--- src/rtl/serial_addsub_pkg.sv ---
// serial_addsub_pkg
//   Shared definitions for the digit-serial adder/subtractor:
//   FSM state encoding, operation mode constants and a helper that
//   sizes the step counter.
package serial_addsub_pkg;

  typedef enum logic [1:0] {
    ST_IDLE = 2'd0,
    ST_RUN  = 2'd1,
    ST_DONE = 2'd2
  } state_t;

  localparam logic MODE_ADD = 1'b0;
  localparam logic MODE_SUB = 1'b1;

  // Counter width for n steps; at least one bit so a single-step
  // configuration still has a legal vector.
  function automatic int cnt_width(input int n);
    return (n > 1) ? $clog2(n) : 1;
  endfunction

endpackage

--- src/rtl/serial_addsub_if.sv ---
// serial_addsub_if
//   Operand/result handshake bundle for serial_addsub.
//   Request side : in_valid/in_ready, a, b, mode, c_in
//   Response side: out_valid/out_ready, result, c_out, ovf, zero
//   master = producer of operands / consumer of results, slave = the block.
interface serial_addsub_if #(
  parameter int WIDTH = 8
);
  logic             in_valid;
  logic             in_ready;
  logic [WIDTH-1:0] a;
  logic [WIDTH-1:0] b;
  logic             mode;
  logic             c_in;
  logic             out_valid;
  logic             out_ready;
  logic [WIDTH-1:0] result;
  logic             c_out;
  logic             ovf;
  logic             zero;

  modport master (
    output in_valid, a, b, mode, c_in, out_ready,
    input  in_ready, out_valid, result, c_out, ovf, zero
  );

  modport slave (
    input  in_valid, a, b, mode, c_in, out_ready,
    output in_ready, out_valid, result, c_out, ovf, zero
  );
endinterface

--- src/rtl/addsub_slice.sv ---
// addsub_slice
//   Combinational ripple of DIGIT full add/subtract cells.
//   i_a, i_b : operand digits (LSB first in the ripple)
//   i_mode   : MODE_ADD -> a+b+c, MODE_SUB -> a-b-c
//   i_cin    : carry-in (add) / borrow-in (subtract)
//   o_sum    : sum / difference digit
//   o_cout   : carry-out (add) / borrow-out (subtract)
module addsub_slice
  import serial_addsub_pkg::*;
#(
  parameter int DIGIT = 1
) (
  input  logic [DIGIT-1:0] i_a,
  input  logic [DIGIT-1:0] i_b,
  input  logic             i_mode,
  input  logic             i_cin,
  output logic [DIGIT-1:0] o_sum,
  output logic             o_cout
);

  logic [DIGIT:0] w_c;

  assign w_c[0] = i_cin;

  generate
    for (genvar gi = 0; gi < DIGIT; gi++) begin : g_cell
      logic w_p;
      assign w_p          = i_a[gi] ^ i_b[gi];
      assign o_sum[gi]    = w_p ^ w_c[gi];
      // Borrow chain for subtract, carry chain for add; the difference
      // bit is the same XOR as the sum bit.
      assign w_c[gi + 1]  = (i_mode == MODE_SUB)
                          ? ((~i_a[gi] & i_b[gi]) | (~w_p & w_c[gi]))
                          : (( i_a[gi] & i_b[gi]) | ( w_p & w_c[gi]));
    end
  endgenerate

  assign o_cout = w_c[DIGIT];

endmodule

--- src/rtl/serial_addsub.sv ---
// serial_addsub
//   Digit-serial adder/subtractor: DIGIT bits per clock, WIDTH/DIGIT
//   clocks per operation, carry/borrow kept in a 1-bit register between
//   steps.
//   clk   : clock, all state on the rising edge
//   rst_n : asynchronous active-low reset
//   bus   : serial_addsub_if slave (operand handshake, result handshake,
//           result, c_out, ovf, zero)
module serial_addsub
  import serial_addsub_pkg::*;
#(
  parameter int WIDTH = 8,
  parameter int DIGIT = 1
) (
  input  logic              clk,
  input  logic              rst_n,
  serial_addsub_if.slave    bus
);

  localparam int NSTEP = WIDTH / DIGIT;
  localparam int CNT_W = cnt_width(NSTEP);

  state_t             r_state;
  state_t             w_state_next;

  logic [WIDTH-1:0]   r_a;
  logic [WIDTH-1:0]   r_b;
  logic [WIDTH-1:0]   r_acc;
  logic               r_mode;
  logic               r_carry;
  logic [CNT_W-1:0]   r_cnt;
  logic               r_sign_a;
  logic               r_sign_b;

  logic [WIDTH-1:0]   r_result;
  logic               r_c_out;
  logic               r_ovf;
  logic               r_zero;

  logic               w_in_ready;
  logic               w_out_valid;
  logic               w_accept;
  logic               w_last;
  logic [DIGIT-1:0]   w_sum;
  logic               w_cout;
  logic [WIDTH+DIGIT-1:0] w_cat;
  logic [WIDTH-1:0]   w_acc_next;

  addsub_slice #(
    .DIGIT (DIGIT)
  ) u_slice (
    .i_a    (r_a[DIGIT-1:0]),
    .i_b    (r_b[DIGIT-1:0]),
    .i_mode (r_mode),
    .i_cin  (r_carry),
    .o_sum  (w_sum),
    .o_cout (w_cout)
  );

  // New digits enter at the top of the accumulator; after NSTEP shifts
  // the first digit computed has reached bit 0.
  assign w_cat      = {w_sum, r_acc};
  assign w_acc_next = w_cat[WIDTH+DIGIT-1:DIGIT];

  assign w_accept = bus.in_valid & w_in_ready;
  assign w_last   = (r_cnt == CNT_W'(NSTEP - 1));

  // FSM state register
  always_ff @(posedge clk or negedge rst_n) begin
    if (!rst_n) begin
      r_state <= ST_IDLE;
    end else begin
      r_state <= w_state_next;
    end
  end

  // FSM next state and handshake outputs
  always_comb begin
    w_state_next = r_state;
    w_in_ready   = 1'b0;
    w_out_valid  = 1'b0;
    case (r_state)
      ST_IDLE: begin
        w_in_ready = 1'b1;
        if (bus.in_valid) w_state_next = ST_RUN;
      end
      ST_RUN: begin
        if (w_last) w_state_next = ST_DONE;
      end
      ST_DONE: begin
        w_out_valid = 1'b1;
        if (bus.out_ready) w_state_next = ST_IDLE;
      end
      default: w_state_next = ST_IDLE;
    endcase
  end

  // Datapath. Output registers only change on the final step, so a
  // partially computed value is never visible.
  always_ff @(posedge clk or negedge rst_n) begin
    if (!rst_n) begin
      r_a      <= '0;
      r_b      <= '0;
      r_acc    <= '0;
      r_mode   <= MODE_ADD;
      r_carry  <= 1'b0;
      r_cnt    <= '0;
      r_sign_a <= 1'b0;
      r_sign_b <= 1'b0;
      r_result <= '0;
      r_c_out  <= 1'b0;
      r_ovf    <= 1'b0;
      r_zero   <= 1'b0;
    end else begin
      case (r_state)
        ST_IDLE: begin
          if (w_accept) begin
            r_a      <= bus.a;
            r_b      <= bus.b;
            r_mode   <= bus.mode;
            r_carry  <= bus.c_in;
            r_cnt    <= '0;
            // Effective sign of the second operand (inverted for subtract)
            r_sign_a <= bus.a[WIDTH-1];
            r_sign_b <= bus.b[WIDTH-1] ^ (bus.mode == MODE_SUB);
          end
        end
        ST_RUN: begin
          r_a     <= r_a >> DIGIT;
          r_b     <= r_b >> DIGIT;
          r_acc   <= w_acc_next;
          r_carry <= w_cout;
          r_cnt   <= r_cnt + 1'b1;
          if (w_last) begin
            r_result <= w_acc_next;
            r_c_out  <= w_cout;
            r_ovf    <= (r_sign_a == r_sign_b) &&
                        (w_acc_next[WIDTH-1] != r_sign_a);
            r_zero   <= (w_acc_next == '0);
          end
        end
        default: ;
      endcase
    end
  end

  assign bus.in_ready  = w_in_ready;
  assign bus.out_valid = w_out_valid;
  assign bus.result    = r_result;
  assign bus.c_out     = r_c_out;
  assign bus.ovf       = r_ovf;
  assign bus.zero      = r_zero;

endmodule

--- src/flat_wrapper.sv ---
// flat-port wrapper written by rule: the top's interface ports become plain ports
module serial_addsub_flat import serial_addsub_pkg::*;
#(
  parameter int WIDTH = 8,
  parameter int DIGIT = 1
)
  (clk, rst_n, bus_in_valid, bus_a, bus_b, bus_mode, bus_c_in, bus_out_ready, bus_in_ready, bus_out_valid, bus_result, bus_c_out, bus_ovf, bus_zero);
  serial_addsub_if #(.WIDTH(WIDTH)) bus_i ();
  input  logic clk;
  input  logic rst_n;
  input wire logic [$bits(bus_i.in_valid)-1:0] bus_in_valid;
  input wire logic [$bits(bus_i.a)-1:0] bus_a;
  input wire logic [$bits(bus_i.b)-1:0] bus_b;
  input wire logic [$bits(bus_i.mode)-1:0] bus_mode;
  input wire logic [$bits(bus_i.c_in)-1:0] bus_c_in;
  input wire logic [$bits(bus_i.out_ready)-1:0] bus_out_ready;
  output wire logic [$bits(bus_i.in_ready)-1:0] bus_in_ready;
  output wire logic [$bits(bus_i.out_valid)-1:0] bus_out_valid;
  output wire logic [$bits(bus_i.result)-1:0] bus_result;
  output wire logic [$bits(bus_i.c_out)-1:0] bus_c_out;
  output wire logic [$bits(bus_i.ovf)-1:0] bus_ovf;
  output wire logic [$bits(bus_i.zero)-1:0] bus_zero;
  assign bus_i.in_valid = bus_in_valid;
  assign bus_i.a = bus_a;
  assign bus_i.b = bus_b;
  assign bus_i.mode = bus_mode;
  assign bus_i.c_in = bus_c_in;
  assign bus_i.out_ready = bus_out_ready;
  assign bus_in_ready = bus_i.in_ready;
  assign bus_out_valid = bus_i.out_valid;
  assign bus_result = bus_i.result;
  assign bus_c_out = bus_i.c_out;
  assign bus_ovf = bus_i.ovf;
  assign bus_zero = bus_i.zero;
  serial_addsub #(.WIDTH(WIDTH), .DIGIT(DIGIT)) u_core (.clk(clk), .rst_n(rst_n), .bus(bus_i));
endmodule
--- config.mk ---
export PLATFORM = ihp-sg13g2
export DESIGN_NAME = serial_addsub_flat
export DESIGN_NICKNAME = d
export VERILOG_FILES = /design/src/rtl/serial_addsub_pkg.sv /design/src/rtl/serial_addsub_if.sv /design/src/rtl/addsub_slice.sv /design/src/rtl/serial_addsub.sv /design/src/flat_wrapper.sv
export SDC_FILE = /design/constraint.sdc
export NUM_CORES = 1
export LEC_CHECK = 0
export BUFFER_PORTS_ARGS = -buffer_cell sg13g2_buf_2
export CORE_ASPECT_RATIO = 0.7
export CORE_MARGIN = 22
export CORE_UTILIZATION = 55
export DETAILED_ROUTE_END_ITERATION = 6
export PLACE_DENSITY = 0.8
export SLEW_MARGIN = 20
export SYNTH_ARGS = -nofsm -noshare
export SYNTH_HDL_FRONTEND = slang
export SYNTH_SLANG_ARGS = --single-unit
--- constraint.sdc ---
create_clock -name clk -period 0.97 [get_ports clk]
set_input_delay 0.0485 -clock clk [delete_from_list [all_inputs] [get_ports clk]]
set_output_delay 0.0485 -clock clk [all_outputs]
set_load 0.05 [all_outputs]
==> summary.txt, run 1 <==
Floorplan
  – Vertical die dimension: about 110 microns
  – Area of the core region: just over 6000 sq um
  – Number of I/O pins: 35
  – Starting Density: 57.9%
  – Total die area: 15700 sq um
  – Die width: between 100 and 150 microns
  – Count of standard-cell rows: 17
  – # Taps: 0

STA
  – Part of the cycle the worst path needs: 104%
  – Worst Slack Setup Final: -0.0426 ns
  – Final Hold Vio Count: 0
  – Worst slew margin: around nine tenths
  – Final-report max-slew violation count: 0
  – FMAX: approximately 1000 MHz
  – Setup violation total in the final timing report: 9
  – Worst clock skew: between 0.005 and 0.006 ns
  – Unrepaired setup endpoints after global routing: true
  – Hold Slack: 0.0125 ns
  – Min cycle time layout: 1.01 ns
  – Transition time of the tightest slew-check pin: 0.211 ns
  – Number of max-fanout violations in the final report: 0
  – Setup tns final: -0.100 ns

Power
  – Static power due to leakage: between 100 and 150 nW
  – Post-route total power: roughly 7 mW
  – Power density of the placed cells: around 1600 nW/um^2
  – VDD IR max: approximately 0.020 V

Cells and area
  – Share of cells above drive strength 1: around 25%
  – Inserted Diodes: 0
  – Most frequent cells in the layout: sg13g2_buf_2 (43), sg13g2_dfrbpq_1 (41), sg13g2_o21ai_1 (24), sg13g2_buf_1 (24), sg13g2_nand2_1 (23)
  – Most common library cell in the layout ignoring fill and taps: sg13g2_buf_2
  – Area grow syn2layout: 23.9%
  – Count of nets after finishing: ~290
  – Non-Filler Cell Area, Final: 4450 sq um

Setup path
  – CP Class: reg2reg
  – Worst path top cell family by delay: buffers and inverters
  – Startpoint kind of the worst setup timing path: register
  – Data arrival time at the worst-slack endpoint: between 1 and 1.5 ns
  – Most used cell, CP: sg13g2_o21ai_1
  – Buffers & Inverters on Critical Path: 3
  – Req. time, crit path: 1.07 ns
  – Slowest stage cell, crit path: sg13g2_dfrbpq_2
  – Cell breakdown of the critical path: buf_1 -> o21ai_1 -> buf_2 -> buf_8 -> nand2_1 -> o21ai_1
  – Endpoint class of the critical path: register
  – Slowest Stage Delay on Critical Path: around 0.2 ns
  – Crit path max fanout: 7

CTS
  – Clock Tree Root: sg13g2_buf_4
  – Sinks on the clock net: 43
  – Clock tree from TritonCTS: done
  – Maximum level of the CTS H-tree: 3
  – Later-pin clock latency in the skew report: around 0.23 ns
  – Largest buffer count on any clock path: 2
  – Number of CTS-inserted buffers: 9
  – Clock slew at the register clock pins of the worst setup and hold paths: around 0.050 ns

Synth
  – Share of synthesized area occupied by flip-flops and latches: 58.7%
  – Cells after synthesis: about 190
  – Post-synthesis cell type count: 24
  – Syn_area_per_cell: 19.4 sq um
  – Number of nets produced by synthesis: about 210
  – Combined area of all synthesized cells: 3590 sq um
  – Flip-flop and latch count after synthesis: 43
  – Synth Warn #: 1

Global route
  – Total gr overflow: 0
  – Wire length of the first global-routing pass: roughly 10000 microns
  – GRT Util Overall: between 6 and 7%
  – Maximum number of pins on one net before global-route repair: 9
  – Vias in the first global route: ~1.6k
  – Initial antenna violation count: 0

Routing
  – Iteration-0 DRC Markers: around 160
  – Aggregate routed wire length: roughly 6800 microns
  – DRC violation count after routing: 0
  – Post-route Metal2 wirelength: 3650 microns
  – Post-DR wirelength/cell: 25.4 microns
  – Vias/cell: between 5 and 6
  – Vias post-DR: around 1.6k
  – Metal4 routed wirelength: approximately 140 microns
  – DR pass1 iterations: 4
  – Routed Metal3 length: 3030 microns
  – Final antenna-violating net count: 0

Min path
  – Worst min-delay path class: in2reg

Place
  – Gpl congestion: between 0.5 and 0.6
  – DP Worst Slack: -0.107 ns
  – Total of buffers placed on input and output ports: 34
  – HPWL after DPL: ~4800 microns
  – Post-DP Area: just over 4000 sq um

Run status
  – Violations in the final reports: setup timing
  – Outcome: finished, violations left

Run
  – Max-capacitance violation count: 0
final timing paths:
path / startpoint / end / slack, ns / cells past startpoint
setup / recovery: u_core.r_state[0] / u_core.r_a[0] / -0.04 / 6
setup reg to reg: u_core.r_state[0] / u_core.r_a[0] / -0.04 / 6
hold / removal: bus_b[3] / u_core.r_b[3] / 0.01 / 3
max in group asynchronous: rst_n / u_core.r_mode / 0.63 / 3
min in group asynchronous: rst_n / u_core.r_b[2] / 0.05 / 1
hold reg to reg: u_core.r_b[6] / u_core.r_b[6] / 0.29 / 2
stage by stage:
stage / util [%] / std cells
after floorplan: - / 185
after global placement: 65.1 / 239
after detailed placement: 65.1 / 239
after CTS: 68.7 / 258
after global routing: 71.8 / 269
final: 71.8 / 269
sequential cells by signal, indices dropped and copies added, names as in the netlist:
name / cells
u_core.r_mode: 1
u_core.r_b: 8
u_core.r_a: 8
u_core.r_cnt: 3
u_core.r_state: 2
u_core.r_sign_a: 1
u_core.r_acc: 7
u_core.r_carry: 1
u_core.bus.c_out: 1
u_core.r_sign_b: 1
u_core.bus.ovf: 1
u_core.bus.result: 8
u_core.bus.zero: 1
Yosys cell counts:
library cell	number	share of area (%)
sg13g2_buf_4	3	1.2
sg13g2_a22oi_1	4	1.2
sg13g2_and2_1	14	3.5
sg13g2_or4_1	1	0.40
sg13g2_a21oi_1	14	3.5
sg13g2_nor2_1	4	0.81
sg13g2_xor2_1	3	1.2
sg13g2_inv_1	7	1.1
sg13g2_nand2b_1	4	1.0
sg13g2_nor4_1	1	0.30
sg13g2_nand3_1	1	0.25
sg13g2_o21ai_1	24	6.1
sg13g2_a21o_1	1	0.35
sg13g2_nor2b_2	1	0.35
sg13g2_nand4_1	4	1.2
sg13g2_nor2b_1	1	0.25
sg13g2_xnor2_1	1	0.40
sg13g2_a221oi_1	1	0.40
sg13g2_mux2_1	17	8.6
sg13g2_nand2_1	23	4.6
sg13g2_buf_2	6	1.5
sg13g2_buf_8	3	2.0
sg13g2_nor3_1	4	1.0
sg13g2_dfrbpq_1	43	59
where the power goes:
| part | switching, mW | internal (mW) |
|---|---|---|
| logic | 1.28 | 1.19 |
| registers | 0.382 | 3.50 |
| clock network | 0.393 | 0.356 |
cell type report:
class                   count  area (sq um)
multi-input cells         123          1290
clock inverters             5          27.2
fillers                   277          1750
repair buffers             82           855
flip-flops and latches     43          2110
clock buffers               9           131
inverters                   7          38.1
repair_timing:
item                       4_1_cts  5_1_grt
hold endpoints to repair         1        4
pin swaps                        2        3
gates resized for setup          6       12
hold buffers                     1        4
setup buffers                    4        8
setup endpoints to repair       27       31
cells by family (layout without fill, tap and decap cells):
kind of cell,count (synthesis),after routing,share of synthesized area [%]
AND/OR/NAND/NOR,58,58,13.8
buffers and inverters,19,103,5.76
AO/OA/AOI/OAI,44,44,11.6
XOR/XNOR,4,4,1.62
flip-flops,43,43,58.7
multiplexers,17,17,8.59
per-layer routing:
| metal | global-route usage, % | share of wire, % | vias up |
|---|---|---|---|
| Metal4 | 0 | 2.1 | 0 |
| Metal2 | 15.5 | 53 | 737 |
| Metal5 | 0 | 0 | - |
| Metal1 | - | - | 831 |
| Metal3 | 9.46 | 44 | 29 |
worst min-delay path: stages:
cell,delay [ns]
sg13g2_buf_2,0.06
sg13g2_a21oi_1,0.07
sg13g2_o21ai_1,0.05
Power figures use the tool's default switching activity.
==> run 2: changes to the inputs <==
--- a/config.mk
+++ b/config.mk
@@ -5,12 +5,13 @@
 export SDC_FILE = /design/constraint.sdc
 export NUM_CORES = 1
 export LEC_CHECK = 0
+export ABC_AREA = 1
 export BUFFER_PORTS_ARGS = -buffer_cell sg13g2_buf_2
 export CORE_ASPECT_RATIO = 0.7
 export CORE_MARGIN = 22
 export CORE_UTILIZATION = 55
 export DETAILED_ROUTE_END_ITERATION = 6
-export PLACE_DENSITY = 0.8
+export PLACE_DENSITY = 0.81
 export SLEW_MARGIN = 20
 export SYNTH_ARGS = -nofsm -noshare
 export SYNTH_HDL_FRONTEND = slang
==> summary.txt, run 2 <==
Synth
  – Top post-synthesis cells by count: sg13g2_dfrbpq_1 (43), sg13g2_a21oi_1 (37), sg13g2_nor2_1 (30)
  – Count leader, synth: sg13g2_dfrbpq_1
  – Number of nets produced by synthesis: 237 (+14%)
  – Cells after synthesis: 215 (+16%)
  – Syn_area_per_cell: 16.4 sq um (-15%)
  – Leading register cell type out of synthesis: sg13g2_dfrbpq_1
  – Largest cells by area after synthesis: sg13g2_dfrbpq_1 (60%), sg13g2_a21oi_1 (9.5%), sg13g2_nor2_1 (6.2%), sg13g2_nand2_1 (4.9%), sg13g2_o21ai_1 (4.4%)
  – Area share of the largest cell type after synthesis: 59.7% (+1.1 points)
  – Share of synthesized area occupied by flip-flops and latches: 59.7% (+1.1 points)
  – Post-synthesis cell type with the largest combined area: sg13g2_dfrbpq_1
  – Combined area of all synthesized cells: 3530 sq um (-1.8%)
  – Flip-flop and latch count after synthesis: 43 (unchanged)
  – Synth Warn #: 1 (unchanged)
  – Post-synthesis cell type count: 21 (-13%)

Floorplan
  – Area of the core region: 6140 sq um (-0.99%)
  – Vertical die dimension: 111 microns (-0.54%)
  – Count of standard-cell rows: 17 (unchanged)
  – Die width: 140 microns (-0.61%)
  – Total die area: 15500 sq um (-1.1%)
  – Starting Density: 57.5% (-0.45 points)
  – # Taps: 0 (unchanged)
  – Number of I/O pins: 35 (unchanged)

Power
  – Post-route total power: 7.11 mW (about the same)
  – Power density of the placed cells: 1670 nW/um^2 (+4.3%)
  – Fraction of power spent switching nets: 30.3% (+1.5 points)
  – Net Switching: 2.16 mW (+5.1%)
  – Pint: 4.95 mW (-2.0%)
  – Static power due to leakage: 142 nW (+0.17%)
  – Part of the power in the clock network: 10.5% (about the same)
  – VDD IR max: 0.0177 V (-11%)
  – Comb power frac: 35.4% (+0.6 points)
  – Register share of total power: 54.1% (-0.6 points)

Setup path
  – Worst setup path startpoint: u_core.r_state[1]
  – R2R Path Start: u_core.r_state[1]
  – Cell breakdown of the critical path: inv_2 -> nand2_2 -> buf_2 -> buf_2 -> nor2_1 -> inv_1 -> a22oi_1
  – Startpoint kind of the worst setup timing path: register
  – Slowest stage cell, crit path: sg13g2_dfrbpq_2
  – Req. time, crit path: 1.07 ns (about the same)
  – Data arrival time at the worst-slack endpoint: 1.02 ns (-0.09 ns)
  – CP Class: reg2reg
  – Endpoint class of the critical path: register
  – Slowest Stage Delay on Critical Path: 0.20 ns (about the same)
  – Most used cell, CP: sg13g2_buf_2
  – Crit path max fanout: 7 (unchanged)

Routing
  – DR pass1 iterations: 4 (unchanged)
  – Aggregate routed wire length: 6030 microns (-12%)
  – Vias/cell: 5.51 (-7.2%)
  – Post-DR wirelength/cell: 21.2 microns (-16%)
  – Post-route Metal2 wirelength: 3020 microns (-17%)
  – Iteration-0 DRC Markers: 96 (-39%)
  – Vias post-DR: 1564 (-2.1%)
  – Final antenna-violating net count: 0 (unchanged)
  – DRC violation count after routing: 0 (unchanged)
  – Routed Metal3 length: 2910 microns (-4.1%)
  – Metal4 routed wirelength: 102 microns (-28%)

Min path
  – Worst min-delay path class: in2reg
  – Worst hold path startpoint: bus_b[2]

Cells and area
  – Share of cells above drive strength 1: 22.9% (-2.0 points)
  – Most common library cell in the layout ignoring fill and taps: sg13g2_dfrbpq_1
  – Inserted Diodes: 0 (unchanged)
  – Filler cell count: 298 (+7.6%)
  – Area grow syn2layout: 21.0%
  – End-of-flow core utilization: 69.5% (-2.2 points)
  – Multi-input gate area: 1210 sq um (-6.3%)
  – Count of nets after finishing: 303 (+5.2%)
  – Non-Filler Cell Area, Final: 4270 sq um (-4.1%)
  – Most frequent cells in the layout: sg13g2_dfrbpq_1 (42), sg13g2_buf_2 (40), sg13g2_a21oi_1 (37)
  – Register Area: 2110 sq um (about the same)

Run
  – Max-capacitance violation count: 0 (unchanged)

STA
  – Part of the cycle the worst path needs: 95.5% (-8.9 points)
  – Worst slew margin: 91.5% (about the same)
  – FMAX: 1080 MHz (+9.3%)
  – Final-report max-slew violation count: 0 (unchanged)
  – Final Hold Vio Count: 0 (unchanged)
  – Worst clock skew: 0.00378 ns (-0.00210 ns)
  – Transition time of the tightest slew-check pin: 0.213 ns (+0.00180 ns)
  – Setup violation total in the final timing report: 0 (-9)
  – Hold Slack: 0.0266 ns (+0.0142 ns)
  – Number of max-fanout violations in the final report: 0 (unchanged)
  – Min cycle time layout: 0.927 ns (-0.0860 ns)

CTS
  – Maximum level of the CTS H-tree: 3 (unchanged)
  – Sinks on the clock net: 43 (unchanged)
  – Later-pin clock latency in the skew report: 0.22 ns (about the same)
  – Number of CTS-inserted buffers: 9 (unchanged)
  – Clock slew at the register clock pins of the worst setup and hold paths: 0.05 ns (about the same)
  – Largest buffer count on any clock path: 2 (unchanged)
  – Clock Tree Root: sg13g2_buf_4
  – Clock tree from TritonCTS: done

Global route
  – Maximum number of pins on one net before global-route repair: 9 (unchanged)
  – GRT Util Overall: 5.67% (-0.37 points)
  – Wire length of the first global-routing pass: 9810 microns (-3.9%)
  – Vias in the first global route: 1606 (-0.62%)
  – Total gr overflow: 0 (unchanged)
  – Initial antenna violation count: 0 (unchanged)

Place
  – Total of buffers placed on input and output ports: 34 (unchanged)
  – Gpl congestion: 0.530 (+4.7%)
  – Post-DP Area: 4020 sq um (-0.49%)
  – HPWL after DPL: 4700 microns (-3.0%)

Run status
  – Outcome: complete, no violations
run 2: changes by cell type after synthesis, moves of 7 or more:
cell            before  now
sg13g2_and2_1       14    1
sg13g2_nor2_1        4   30
sg13g2_nor2b_1       1   12
sg13g2_mux2_1       17    1
sg13g2_o21ai_1      24   17
sg13g2_buf_1         0    7
sg13g2_a21oi_1      14   37
sg13g2_inv_1         7   21
run 2: routing by layer:
metal | part of all wire [%] | GRT usage, % | vias to the layer above
Metal1 | - | - | 866
Metal3 | 48 | 9.54 | 23
Metal4 | 1.7 | 0 | 0
Metal2 | 50 | 13.6 | 675
Metal5 | 0 | 0 | -
run 2: logic make-up (layout without fill, tap and decap cells):
logic type | count (synthesis) | in the layout | synth area share (%)
xor+xnor | 2 | 2 | 0.823
buf+inv | 33 | 102 | 6.28
simple gates | 80 | 80 | 18.2
flops | 43 | 43 | 59.7
compound gates | 56 | 56 | 14.5
mux | 1 | 1 | 0.514
run 2: path summary, 6_finish.rpt:
kind	end	cells after the start	slack (ns)
min in group asynchronous	u_core.r_acc[5]	1	0.06
max in group asynchronous	u_core.r_acc[1]	2	0.62
worst max register to register	u_core.r_cnt[2]	7	0.04
worst min-delay path	u_core.r_b[2]	3	0.03
worst max-delay path	u_core.r_cnt[2]	7	0.04
worst min register to register	u_core.r_acc[4]	2	0.29
run 2: what timing repair did:
| item | 4_1_cts | 5_1_grt |
|---|---|---|
| hold buffers | 2 | 0 |
| setup buffers | 0 | 3 |
| endpoints found under the hold margin | 2 | 0 |
| resized for setup | 0 | 9 |
| setup endpoints to repair | 0 | 23 |
run 2: worst max-delay path, delay by kind of cell (launching register included):
| family | cells | cell delay (ns) |
|---|---|---|
| AO/OA/AOI/OAI | 1 | 0.08 |
| AND/OR/NAND/NOR | 2 | 0.17 |
| flip-flops | 1 | 0.20 |
| buffers and inverters | 4 | 0.36 |
run 2: area by class of cell:
type / count / area share [%]
repair buffers: 65 / 15.6
clock inverters: 5 / 0.638
clock buffers: 9 / 3.06
inverters: 23 / 3.02
flip-flops and latches: 43 / 49.4
multi-input cells: 139 / 28.3
run 2: power groups by stage:
stage	logic, mW	clock network [mW]	registers (mW)
floorplan	1.31	0	4.16
global placement	2.34	0	3.86
detailed placement	2.43	0	3.87
CTS	2.45	0.760	3.84
global route	2.78	0.824	3.90
finish	2.52	0.745	3.84
run 2: per-stage QoR:
| step | setup TNS [ns] | std cells | worst slack (ns) |
|---|---|---|---|
| floorplan | 0 | 215 | 0.0604 |
| global placement | 0 | 265 | 0.0911 |
| detailed placement | 0 | 265 | 0.0299 |
| CTS | 0 | 281 | 0.0106 |
| global route | -0.000998 | 284 | -0.000998 |
| finish | 0 | 284 | 0.0434 |
